`src/rtl/mem_arbiter.sv`:
```
// Single-port RAM arbiter: CPU has priority, loader/debug port is served when the CPU is idle.
// Optional starvation guard enabled by defining MEM_ARB_STARVE_GUARD_EN.
module mem_arbiter (
    input  logic        clk,
    input  logic        reset,
    input  logic [1:0]  cpu_mem_cmd,
    input  logic [8:0]  cpu_mem_addr,
    input  logic [15:0] cpu_wdata,
    output logic [15:0] cpu_rdata,
    output logic        cpu_wait,
    input  logic        ldr_req,
    input  logic        ldr_we,
    input  logic [8:0]  ldr_addr,
    input  logic [15:0] ldr_wdata,
    output logic        ldr_gnt,
    output logic        ldr_rvalid,
    output logic [15:0] ldr_rdata,
    output logic [7:0]  ram_addr,
    output logic        ram_write,
    output logic [15:0] ram_din,
    input  logic [15:0] ram_dout
);

    typedef enum logic [1:0] {
        IDLE    = 2'd0,
        RD_WAIT = 2'd1,
        RD_CAP  = 2'd2
    } state_t;

    localparam logic [1:0] CMD_WRITE = 2'b01;
    localparam logic [1:0] CMD_READ  = 2'b11;

    state_t      state_r;
    logic        io_r;
    logic        rvalid_r;
    logic [15:0] rdata_r;
    logic        wait_r;
`ifdef MEM_ARB_STARVE_GUARD_EN
    logic [2:0]  starve_cnt_r;
`endif

    logic        cpu_cmd_s;
    logic        cpu_active_s;
    logic        gnt_s;
    logic [7:0]  ram_addr_s;
    logic [15:0] ram_din_s;
    logic        ram_write_s;

    // Address bit 8 selects I/O space, which never reaches the RAM array.
    function automatic logic ram_wr_ok(input logic is_write, input logic addr_hi);
        return is_write & ~addr_hi;
    endfunction

    // Decode whether the CPU owns the RAM this cycle and whether the loader is granted.
    always_comb begin
        cpu_cmd_s    = (cpu_mem_cmd == CMD_WRITE) || (cpu_mem_cmd == CMD_READ);
        cpu_active_s = cpu_cmd_s && !wait_r;
        gnt_s        = !reset && ldr_req && (state_r == IDLE) && !cpu_active_s;
    end

    // RAM port steering; CPU path is combinational so it sees no added latency.
    always_comb begin
        ram_addr_s  = cpu_mem_addr[7:0];
        ram_din_s   = cpu_wdata;
        ram_write_s = 1'b0;
        if (reset) begin
            ram_write_s = 1'b0;
        end else if (gnt_s) begin
            ram_addr_s  = ldr_addr[7:0];
            ram_din_s   = ldr_wdata;
            ram_write_s = ram_wr_ok(ldr_we, ldr_addr[8]);
        end else if (cpu_active_s) begin
            ram_write_s = ram_wr_ok(cpu_mem_cmd == CMD_WRITE, cpu_mem_addr[8]);
        end else begin
            ram_write_s = 1'b0;
        end
    end

    // Loader read sequencing, read-data capture and starvation tracking.
    always_ff @(posedge clk) begin
        if (reset) begin
            state_r  <= IDLE;
            io_r     <= 1'b0;
            rvalid_r <= 1'b0;
            rdata_r  <= 16'h0000;
            wait_r   <= 1'b0;
`ifdef MEM_ARB_STARVE_GUARD_EN
            starve_cnt_r <= 3'd0;
`endif
        end else begin
            rvalid_r <= 1'b0;
            case (state_r)
                IDLE: begin
                    if (gnt_s && !ldr_we) begin
                        state_r <= RD_WAIT;
                        io_r    <= ldr_addr[8];
                    end else begin
                        state_r <= IDLE;
                    end
                end
                RD_WAIT: begin
                    rdata_r  <= io_r ? 16'h0000 : ram_dout;
                    rvalid_r <= 1'b1;
                    state_r  <= RD_CAP;
                end
                RD_CAP: begin
                    state_r <= IDLE;
                end
                default: begin
                    state_r <= IDLE;
                end
            endcase
`ifdef MEM_ARB_STARVE_GUARD_EN
            // A blocked request at saturation forces a one-cycle CPU stall next cycle.
            wait_r <= (starve_cnt_r == 3'd7) && ldr_req && !gnt_s && (state_r == IDLE);
            if (!ldr_req || gnt_s) begin
                starve_cnt_r <= 3'd0;
            end else if (state_r == IDLE) begin
                starve_cnt_r <= (starve_cnt_r == 3'd7) ? 3'd7 : starve_cnt_r + 3'd1;
            end else begin
                starve_cnt_r <= starve_cnt_r;
            end
`else
            wait_r <= 1'b0;
`endif
        end
    end

    assign cpu_rdata  = ram_dout;
    assign cpu_wait   = wait_r;
    assign ldr_gnt    = gnt_s;
    assign ldr_rvalid = rvalid_r;
    assign ldr_rdata  = rdata_r;
    assign ram_addr   = ram_addr_s;
    assign ram_write  = ram_write_s;
    assign ram_din    = ram_din_s;

endmodule

```
`config.mk`:
```
export PLATFORM = ihp-sg13g2
export DESIGN_NAME = mem_arbiter
export DESIGN_NICKNAME = d
export VERILOG_FILES = /design/src/rtl/mem_arbiter.sv
export SDC_FILE = /design/constraint.sdc
export NUM_CORES = 1
export LEC_CHECK = 0
export BUFFER_PORTS_ARGS = -buffer_cell sg13g2_buf_2
export CAP_MARGIN = 0
export CORE_MARGIN = 24
export CORE_UTILIZATION = 36
export CTS_CLUSTER_SIZE = 6
export DETAILED_ROUTE_END_ITERATION = 7
export PLACE_DENSITY = 0.78
export SETUP_SLACK_MARGIN = 0.5
export SYNTH_ARGS = -nofsm -noshare
export SYNTH_HDL_FRONTEND = slang
export SYNTH_SLANG_ARGS = --single-unit
```
`constraint.sdc`:
```
create_clock -name clk -period 0.83 [get_ports clk]
set_input_delay 0.083 -clock clk [delete_from_list [all_inputs] [get_ports clk]]
set_output_delay 0.083 -clock clk [all_outputs]
set_load 0.01 [all_outputs]
```
# ---- After elaboration in Yosys (flattened, before gate mapping)
# Index checks and enable logic that the tools add are counted.
dict set report word_totals {
  ff_bits 20
  in_bits 72
  output_inout_bits 60
}
dict set report op_classes {
  eq_ne 3
  muxes 11
  bitwise_logic 4
  n_reduce_logical 10
}
# cell n
set op_table {}
lappend op_table {{2-to-1 mux 16 bit} 3}
lappend op_table {{2-to-1 mux 8 bit} 2}
lappend op_table {{2-to-1 mux 1 bit} 5}
lappend op_table {{equality test 2 x 1 -> 1 bit, second input constant} 2}
lappend op_table {{logical AND 1 bit} 4}
lappend op_table {{one-hot mux 2 bit (2 select lines)} 1}
lappend op_table {{logical NOT 1 bit} 3}
lappend op_table {{AND 1 bit} 2}
lappend op_table {{equality test 2 bit, second input constant} 1}
lappend op_table {{logical NOT 2 bit} 1}
lappend op_table {{NOT 1 bit} 2}
lappend op_table {{AND reduction 2 bit} 1}
lappend op_table {{logical OR 1 bit} 1}

# ---- Longest topological paths before layout
# Gate-level depths: netlist of the first run.
dict set report logic_depth {
  depth_word 7
  depth_mapped 5
  mapped_depth_nobuf 3
}

# ---- Worst setup path before layout of the first run
# No wires, ideal clock.
dict set report synth_path {
  kind {register to output}
  start {register state_r[1]}
  end {output ram_addr[0]}
  arrival_time_ps 769
  t_required_ps 747
  setup_slack_ps -22
  path_stages_with_launch 6
  path_buffers 2
  path_cell_list {dfrbpq_1 > nor2b_1 > and3_1 > buf_8 > buf_8 > mux2_1}
}
dict set report synth_via {
  elab_chain_len 5
}
# element line_no
set synth_lines {}
lappend synth_lines {{from (decl)} 33} ;# state_t state_r;
lappend synth_lines {{from (signal assigned)} 82} ;# state_r <= IDLE;
lappend synth_lines {{from (signal assigned)} 95} ;# state_r <= RD_WAIT;
lappend synth_lines {{from (signal assigned)} 98} ;# state_r <= IDLE;
lappend synth_lines {{logical NOT 2 bit} 58} ;# gnt_s = !reset && ldr_req && (state_r == IDLE) && !cpu_active_s;
lappend synth_lines {{logical AND 1 bit (2 in a row)} 58}
lappend synth_lines {{net ldr_gnt} 15} ;# output logic ldr_gnt,
lappend synth_lines {{2-to-1 mux 8 bit} 68} ;# end else if (gnt_s) begin
lappend synth_lines {{2-to-1 mux 8 bit} 66} ;# if (reset) begin
lappend synth_lines {{to (decl)} 18} ;# output logic [7:0] ram_addr,
# The timed path passes the listed nets, and every way through them passes these cells.

# ---- Worst setup path in the final report of the first run
dict set report layout_path {
  start {register state_r[1]}
  end {output ram_din[5]}
}
dict set report layout_via {
  elab_chain_len 5
}
# element line_no
set layout_lines {}
lappend layout_lines {{logical NOT 2 bit} 58}
lappend layout_lines {{logical AND 1 bit (2 in a row)} 58}
lappend layout_lines {{2-to-1 mux 16 bit} 68}
lappend layout_lines {{2-to-1 mux 16 bit} 66}
lappend layout_lines {{to (decl)} 20} ;# output logic [15:0] ram_din,
# Every way passes these cells.

==> results of run 1 <==
[logic make-up (layout without fill, tap and decap cells)]
logic type | after synthesis | count (layout) | share of synthesized area
buffers and inverters | 46 | 189 | 0.1638
AND/OR/NAND/NOR | 28 | 28 | 0.1191
multiplexers | 25 | 25 | 0.1959
flip-flops | 20 | 20 | 0.4232
AO/OA/AOI/OAI | 17 | 17 | 0.09169
other | 2 | 21 | 0.006270
[worst min path at each step]
| stage | to | slack, ps | depth (start not counted) | startpoint |
|---|---|---|---|---|
| after global placement | ldr_rdata[0] | 280 | 2 | ram_dout[0] |
| after CTS | ldr_rdata[0] | 70 | 2 | ram_dout[0] |
| after floorplan | ldr_rdata[0] | 210 | 1 | ram_dout[0] |
| after detailed placement | ldr_rdata[0] | 280 | 2 | ram_dout[0] |
| after global routing | ldr_rdata[0] | 60 | 2 | ram_dout[0] |
| final | ldr_rdata[0] | 80 | 2 | ram_dout[0] |
[sequential cells by signal, summed over array words and instances, names as in the netlist]
register	count
io_r	1
ldr_rvalid	1
ldr_rdata	16
state_r	2
[stage by stage]
stage / area (sq um) / util
global route: 4003 / 0.6605
floorplan: 2527 / -
finish: 4003 / 0.6605
detailed placement: 3544 / 0.5847
CTS: 3876 / 0.6395
global placement: 3544 / 0.5847
[timing repair]
item	in CTS	in global routing
pin swaps	7	1
setup endpoints to repair	63	63
gates resized for setup	29	16
setup buffers	7	3
[final cells by class]
type | instances | area, sq um
timing repair buffer | 160 | 1584
multi-input combinational | 70 | 1067
tie | 21 | 152.4
inverter | 21 | 117.9
clock buffer | 8 | 94.35
sequential | 20 | 987.0
fill | 316 | 2058
[per-layer routing]
layer   global-route usage  wire, um
Metal4                   0        91
Metal5                   0         0
Metal3             0.09131      3050
Metal2              0.1713      4883
[placed cells by master (no fill, tap or decap), types with 2 or more instances in the layout]
| cell | Yosys | routed |
|---|---|---|
| inv_1 | 21 | 19 |
| dfrbpq_2 | 0 | 4 |
| buf_2 | 1 | 134 |
| buf_4 | 0 | 5 |
| nor2b_2 | 0 | 2 |
| buf_1 | 19 | 18 |
| and2_1 | 2 | 2 |
| nor3_2 | 0 | 15 |
| a21o_1 | 16 | 16 |
| tiehi | 1 | 20 |
| inv_2 | 0 | 2 |
| nor2b_1 | 4 | 2 |
| mux2_1 | 25 | 25 |
| buf_8 | 5 | 11 |
| nand4_1 | 2 | 2 |
| dfrbpq_1 | 20 | 16 |
[worst reg2reg max path, stage by stage (launching register included)]
cell and delay, ps:
dfrbpq_2 190, buf_1 70, buf_2 80, buf_1 60
nor2b_2 180, buf_8 140, nor3_2 30, a21o_1 120
[where the power goes]
group	total [uW]	switching [uW]	internal, uW
logic	450	186	264
registers	1340	6.26	1330
clock network	483	221	262
total	2270	413	1850
==> summary.txt, run 1 <==
Max Cap Viol: 0
root buf cell: buf_4
Leak Pwr: 0.1586 uW
setup_tns: -8670 ps
endpoint class of the critical path: output pin
Area Growth Syn to Fin: 72.88%
Critical Path Stages: 5
status: complete, but fails checks
PortBufs: 130
Cells after Synth: 138
routed length per instance: 26.75 um
Worst Reg-to-Reg Cells: 7
Die Ht: 128.2 um
hold_buf cts: 0
failing checks: setup timing
CTS H-tree depth: 2
largest area contributor in the netlist: dfrbpq_1
Finished Layout Cells: 300
Critical Path Source: state_r[1]
clk slew on worst S/H paths: 40 ps
Slew Limit Fails: 0
placed insts: 282
final setup margin: -272.7 ps
CTS buffer count: 5
antenna violations before repair: 0
WP data arrival: 1020 ps
Hold WS: 79.38 ps
Synth Register Bits: 20
CP Cell Sequence: nor2b_2 > and3_2 > buf_8 > mux2_1 > buf_2
peak supply drop: 4.376 mV
total number of yosys warnings: 1
DRT Pass-1 Iters: 4
site row count: 20
total routing usage reported by global routing: 0.06325
CP Class: reg -> out
CP startpoint kind: register
sequential fraction of the synthesis area: 0.4232
GP Congestion: 0.6032
routed vias: 1340
CORE AREA: 6060 sq um
slowest cell on the critical path: and3_2
Buf+Inv Stages, Crit Path: 2
nets: 371
worst skew pair latency: 190 ps
DP Worst Slack: -136.0 ps
crit path time final: 1103 ps
layout cell share with drive strength beyond 1: 0.5900
Slew @ Worst Pin: 240.8 ps
GRT overflow: 0
I/O pin count: 132
DRT iter0 DRCs: 59
final worst-path cycle share: 1.329
most common library cells after synthesis: 25 x mux2_1, 21 x inv_1, 20 x dfrbpq_1
vias per inst: 4.467
P per Cell Area: 566.5 nW/um^2
overall power: 2267 uW
family with the most delay on the worst path: simple AND/OR/NAND/NOR gates
clk buf depth: 2
Die Wd: 128.2 um
Synth Flop Type: dfrbpq_1
synth top area cells: dfrbpq_1 42%, mux2_1 20%, a21o_1 8.8%
reg2reg start: state_r[0]
drt total wl: 8025 um
CP Max Fanout: 8
Yosys cell types: 18
synthesized cell area: 2315 sq um
vias in the first global route: 1466
setup violators final: 44
RSZ-0062 raised after global routing: yes
CTS tree: done
crit path to: ram_din[5]
maximum clock frequency: 0.9069 GHz
Initial Utilization: 0.3820
worst rel slew slack: 0.9040
Reg-to-Reg End: ldr_rdata[10]
ANT cells: 0
Avg Inst Size Synth: 16.78 sq um
Hold WC Path Type: in -> reg
Reg2Reg Setup Slack: -140 ps
clk_skew: 4.576 ps
Clock Sinks: 20
Final ANT Viol Nets: 0
Post-DP HPWL: 6945 um
max-fanout violation count: 0
remaining routing DRC violations: 0
top-count cell post-synth: mux2_1
tap cell count: 0
Hold Vio Cnt, Final: 0
Synth top area share: 0.4232
wire length of the first global-routing pass: 10810 um
Die Area: 16430 sq um
largest net degree at the start of global routing: 9
Worst Path Required: 750 ps
Slowest Stage Delay on Critical Path: 220 ps
Power figures use the tool's default switching activity.
==> run 2: changes to the inputs <==
Settings changed: BUFFER_PORTS_ARGS -buffer_cell sg13g2_buf_2 to unset, CORE_UTILIZATION 36 to 51, DONT_BUFFER_PORTS set to 1, PLACE_DENSITY 0.78 to 0.71.
Clock period 0.83 ns to 1 ns, I/O delays scaled along.
==> summary.txt, run 2 (synthesis gave the netlist of run 1 again) <==
status: complete, but fails checks
failing checks: setup timing
worst skew pair latency: 200 ps
Hold WC Path Type: in -> reg
GR Util Metal2: 0.2036
max reg flops: 16
Leak Pwr: 0.1155 uW
CTS H-tree depth: 2
placed insts: 142
final setup margin: -101.8 ps
busiest grt layer: Metal2
fillers: 212
setup violators final: 24
Hold WS: 29.38 ps
P per Cell Area: 572.1 nW/um^2
Reg2Reg Setup Slack: 130 ps
WP data arrival: 1000 ps
Initial Utilization: 0.5361
Slowest Stage Delay on Critical Path: 200 ps
Max Cap Viol: 0
layout cell share with drive strength beyond 1: 0.2428
Register Area: 1011 sq um
crit path time final: 1102 ps
drt total wl: 6613 um
DRT iter0 DRCs: 83
tap cell count: 0
Slew @ Worst Pin: 145.9 ps
Area Growth Syn to Fin: 21.24%
RSZ-0062 raised after global routing: yes
antenna violations before repair: 0
area of the multi-input gates: 961.6 sq um
routed length per instance: 38.23 um
GP Congestion: 0.4979
worst rel slew slack: 0.9418
Die Area: 13310 sq um
PortBufs: 0
Die Ht: 115.4 um
maximum clock frequency: 0.9076 GHz
GRT overflow: 0
wire length of the first global-routing pass: 9086 um
ANT cells: 0
endpoint class of the critical path: output pin
total routing usage reported by global routing: 0.06619
Post-DP HPWL: 5579 um
peak supply drop: 4.265 mV
Finished Layout Cells: 173
slowest cell on the critical path: dfrbpq_2
max-fanout violation count: 0
Metal4 Usage GRT: 0
clk_skew: 5.941 ps
remaining routing DRC violations: 0
DR WL Metal4: 235 um
nets: 244
clk buf depth: 2
DRT Metal2 WL: 4415 um
vias in the first global route: 965
I/O pin count: 132
global routing usage on Metal3: 0.07678
routed vias: 1007
site row count: 17
CP startpoint kind: register
Metal3 routed WL: 1962 um
Final ANT Viol Nets: 0
CP Cell Sequence: nor2_2 > and3_1 > buf_8 > buf_16 > mux2_2
Slew Limit Fails: 0
final worst-path cycle share: 1.102
DRT Pass-1 Iters: 4
CTS tree: done
Hold Vio Cnt, Final: 0
vias per inst: 5.821
largest net degree at the start of global routing: 21
CP Class: reg -> out
Die Wd: 115.4 um
CP Max Fanout: 8
Clock Sinks: 20
clk slew on worst S/H paths: 60 ps
Worst Path Required: 900 ps
commonest non-fill, non-tap cells in the layout: 23 x mux2_1, 21 x inv_1, 20 x tiehi, 17 x dfrbpq_2
CTS buffer count: 5
root buf cell: buf_2
CORE AREA: 4318 sq um
commonest non-fill, non-tap cell in the layout: mux2_1
## run 2: cell types whose count changed in the layout (fill, tap and decap cells not counted), moves of 4 or more
| cell | change |
|---|---|
| buf_8 | -5 |
| dfrbpq_2 | +13 |
| dlygate4sd3_1 | +12 |
| buf_1 | -7 |
| nor3_1 | +15 |
| buf_2 | -124 |
| nor3_2 | -15 |
| dfrbpq_1 | -13 |
| buf_4 | -4 |
## run 2: path summary, 6_finish.rpt
check	startpoint	endpoint	depth (start not counted)
max	state_r[0]	ram_addr[2]	5
min reg2reg	ldr_rdata[15]	ldr_rdata[15]	3
max reg2reg	state_r[1]	ldr_rdata[0]	5
min	reset	ldr_rdata[9]	2
## run 2: critical path: cells and delay by family (launching register included)
family	cells	cell delay, ps
AND/OR/NAND/NOR	2	230
flip-flops	1	200
multiplexers	1	190
buffers and inverters	2	190
## run 2: metal layers
metal	part of all wire	vias up
Metal4	0.036	0
Metal5	0	-
Metal1	-	503
Metal2	0.67	473
Metal3	0.30	31
## run 2: metrics by stage
stage / utilization / total power (uW) / worst slack, ps / instance area, sq um / TNS [ps]
after floorplan: - / 1281 / 177.8 / 2527 / 0
after detailed placement: 0.5441 / 1269 / 40.37 / 2350 / 0
after global placement: 0.5441 / 1265 / 72.85 / 2350 / 0
after global routing: 0.6500 / 1669 / -161.5 / 2807 / -3389
after CTS: 0.5987 / 1586 / -84.75 / 2586 / -1473
final: 0.6500 / 1606 / -101.8 / 2807 / -1844
## run 2: final cells by class
cell class                 instances  share of cell area
timing repair buffer              33              0.1784
tie                               21             0.05430
inverter                          21             0.04072
clock buffer                       8             0.02392
sequential                        20              0.3601
multi-input combinational         70              0.3426
## run 2: report_power, final
part           internal [uW]  switching (uW)
Clock                    133             168
Combinational            109            82.9
Sequential              1100            10.5
Total                   1340             262
## run 2: what timing repair did
action                                  in CTS  in global routing
endpoints found under the hold margin        0                 12
gates resized for setup                     23                  6
pin swaps                                    4                  4
endpoints found under the setup margin      63                 63
setup buffers                                9                  2
cloned                                       0                  0
hold buffers                                 0                 12
==> run 3: changes to the inputs <==
--- a/config.mk
+++ b/config.mk
@@ -9,4 +9,5 @@
 export CORE_MARGIN = 24
 export CORE_UTILIZATION = 51
+export CTS_BUF_LIST = sg13g2_buf_8
 export CTS_CLUSTER_SIZE = 6
 export DETAILED_ROUTE_END_ITERATION = 7
==> constraint.sdc (replaced) <==
create_clock -name clk -period 1 [get_ports clk]
set_input_delay 0.05 -clock clk [delete_from_list [all_inputs] [get_ports clk]]
set_output_delay 0.05 -clock clk [all_outputs]
set_load 0.01 [all_outputs]
==> summary.txt, run 3 (synthesis gave the netlist of run 1 again) <==
CP Cell Sequence: nor2b_2 > and3_1 > buf_2 > buf_8 > mux2_1
crit path time final: 963.6 ps
I/O pin count: 132
worst skew pair latency: 140 ps
GRT overflow: 0
remaining routing DRC violations: 0
max reg flops: 16
root buf cell: buf_8
final worst-path cycle share: 0.9636
CORE AREA: 4318 sq um
maximum clock frequency: 1.038 GHz
ANT cells: 0
Die Area: 13310 sq um
Max Cap Viol: 0
vias in the first global route: 1002
GP Congestion: 0.5374
routed vias: 911
endpoint class of the critical path: output pin
final setup margin: 36.41 ps
P per Cell Area: 718.0 nW/um^2
layout cell share with drive strength beyond 1: 0.1646
worst rel slew slack: 0.9338
Slew Limit Fails: 0
Final ANT Viol Nets: 0
clk slew on worst S/H paths: 30 ps
Die Ht: 115.4 um
Initial Utilization: 0.5361
DRT iter0 DRCs: 53
max-fanout violation count: 0
drt total wl: 6357 um
tap cell count: 0
commonest non-fill, non-tap cell in the layout: mux2_1
CP Class: reg -> out
clk buf depth: 2
total routing usage reported by global routing: 0.06492
nets: 229
Worst Path Required: 950 ps
fillers: 247
CTS H-tree depth: 2
Leak Pwr: 0.1190 uW
site row count: 17
overall power: 1865 uW
antenna violations before repair: 0
RSZ-0062 raised after global routing: yes
slowest cell on the critical path: mux2_1
CP startpoint kind: register
Hold WC Path Type: in -> reg
DRT Pass-1 Iters: 4
Clock Sinks: 20
Buf+Inv Stages, Crit Path: 2
commonest non-fill, non-tap cells in the layout: 24 x mux2_1, 23 x inv_1, 20 x tiehi, 18 x dfrbpq_1
WP data arrival: 910 ps
largest net degree at the start of global routing: 21
Die Wd: 115.4 um
Slew @ Worst Pin: 165.9 ps
hold_buf cts: 0
vias per inst: 5.766
setup violators final: 0
status: finished, final reports clean
peak supply drop: 8.485 mV
routed length per instance: 40.23 um
CTS tree: done
Slowest Stage Delay on Critical Path: 190 ps
Post-DP HPWL: 5534 um
CP Max Fanout: 8
clk_skew: 1.386 ps
wire length of the first global-routing pass: 9014 um
CTS buffer count: 5
Hold Vio Cnt, Final: 0
DP Worst Slack: 52.04 ps
Area Growth Syn to Fin: 12.23%
PortBufs: 0
family with the most delay on the worst path: simple AND/OR/NAND/NOR gates
==> run 3: cell types whose count changed in the layout (fill, tap and decap cells not counted), sizes merged <==
cell / before / now
inv: 21 / 24
dlygate4sd3: 12 / 0
buf: 29 / 23
==> run 3: power by group <==
group	switching, uW	internal [uW]	total (uW)
logic	76.4	80.1	157
clock network	215	377	593
registers	9.87	1110	1120
total	302	1560	1870
==> run 3: metrics by stage <==
step	util	hold slack, ps	std cells	instance area [sq um]	setup TNS (ps)
after detailed placement	0.5311	100.1	141	2293	0
final	0.6017	34.60	158	2598	0
after global placement	0.5311	100.1	141	2293	0
after global routing	0.6017	27.10	158	2598	-224.9
after CTS	0.5924	29.49	156	2558	0
after floorplan	-	166.9	157	2527	0
==> run 3: worst paths after layout <==
path	start	to	slack, ps	depth (start not counted)
min reg2reg	ldr_rdata[11]	ldr_rdata[11]	380	3
max	state_r[1]	ram_din[4]	40	5
min	ram_dout[4]	ldr_rdata[4]	30	1
max reg2reg	state_r[0]	ldr_rdata[14]	130	5
==> run 3: repair_timing <==
item / in CTS / in global routing
gates resized for setup: 15 / 5
setup buffers: 7 / 2
endpoints found under the setup margin: 46 / 46
pin swaps: 12 / 4
==> run 3: final cells by class <==
cell class	count	area [sq um]	share of cell area
inverters	21	116.1	0.04469
repair buffers	18	252.2	0.09707
flip-flops and latches	20	983.4	0.3785
tie cells	21	152.4	0.05866
clock inverters	3	16.33	0.006285
clock buffers	5	117.9	0.04539
multi-input cells	70	959.8	0.3694
==> run 3: per-layer routing <==
metal   GRT usage  vias to the layer above  wire length (um)
Metal4  0.0006831                        0                26
Metal3    0.07966                        8              2091
Metal1          -                      473                 -
Metal5          0                        -                 0
Metal2     0.1933                      430              4240
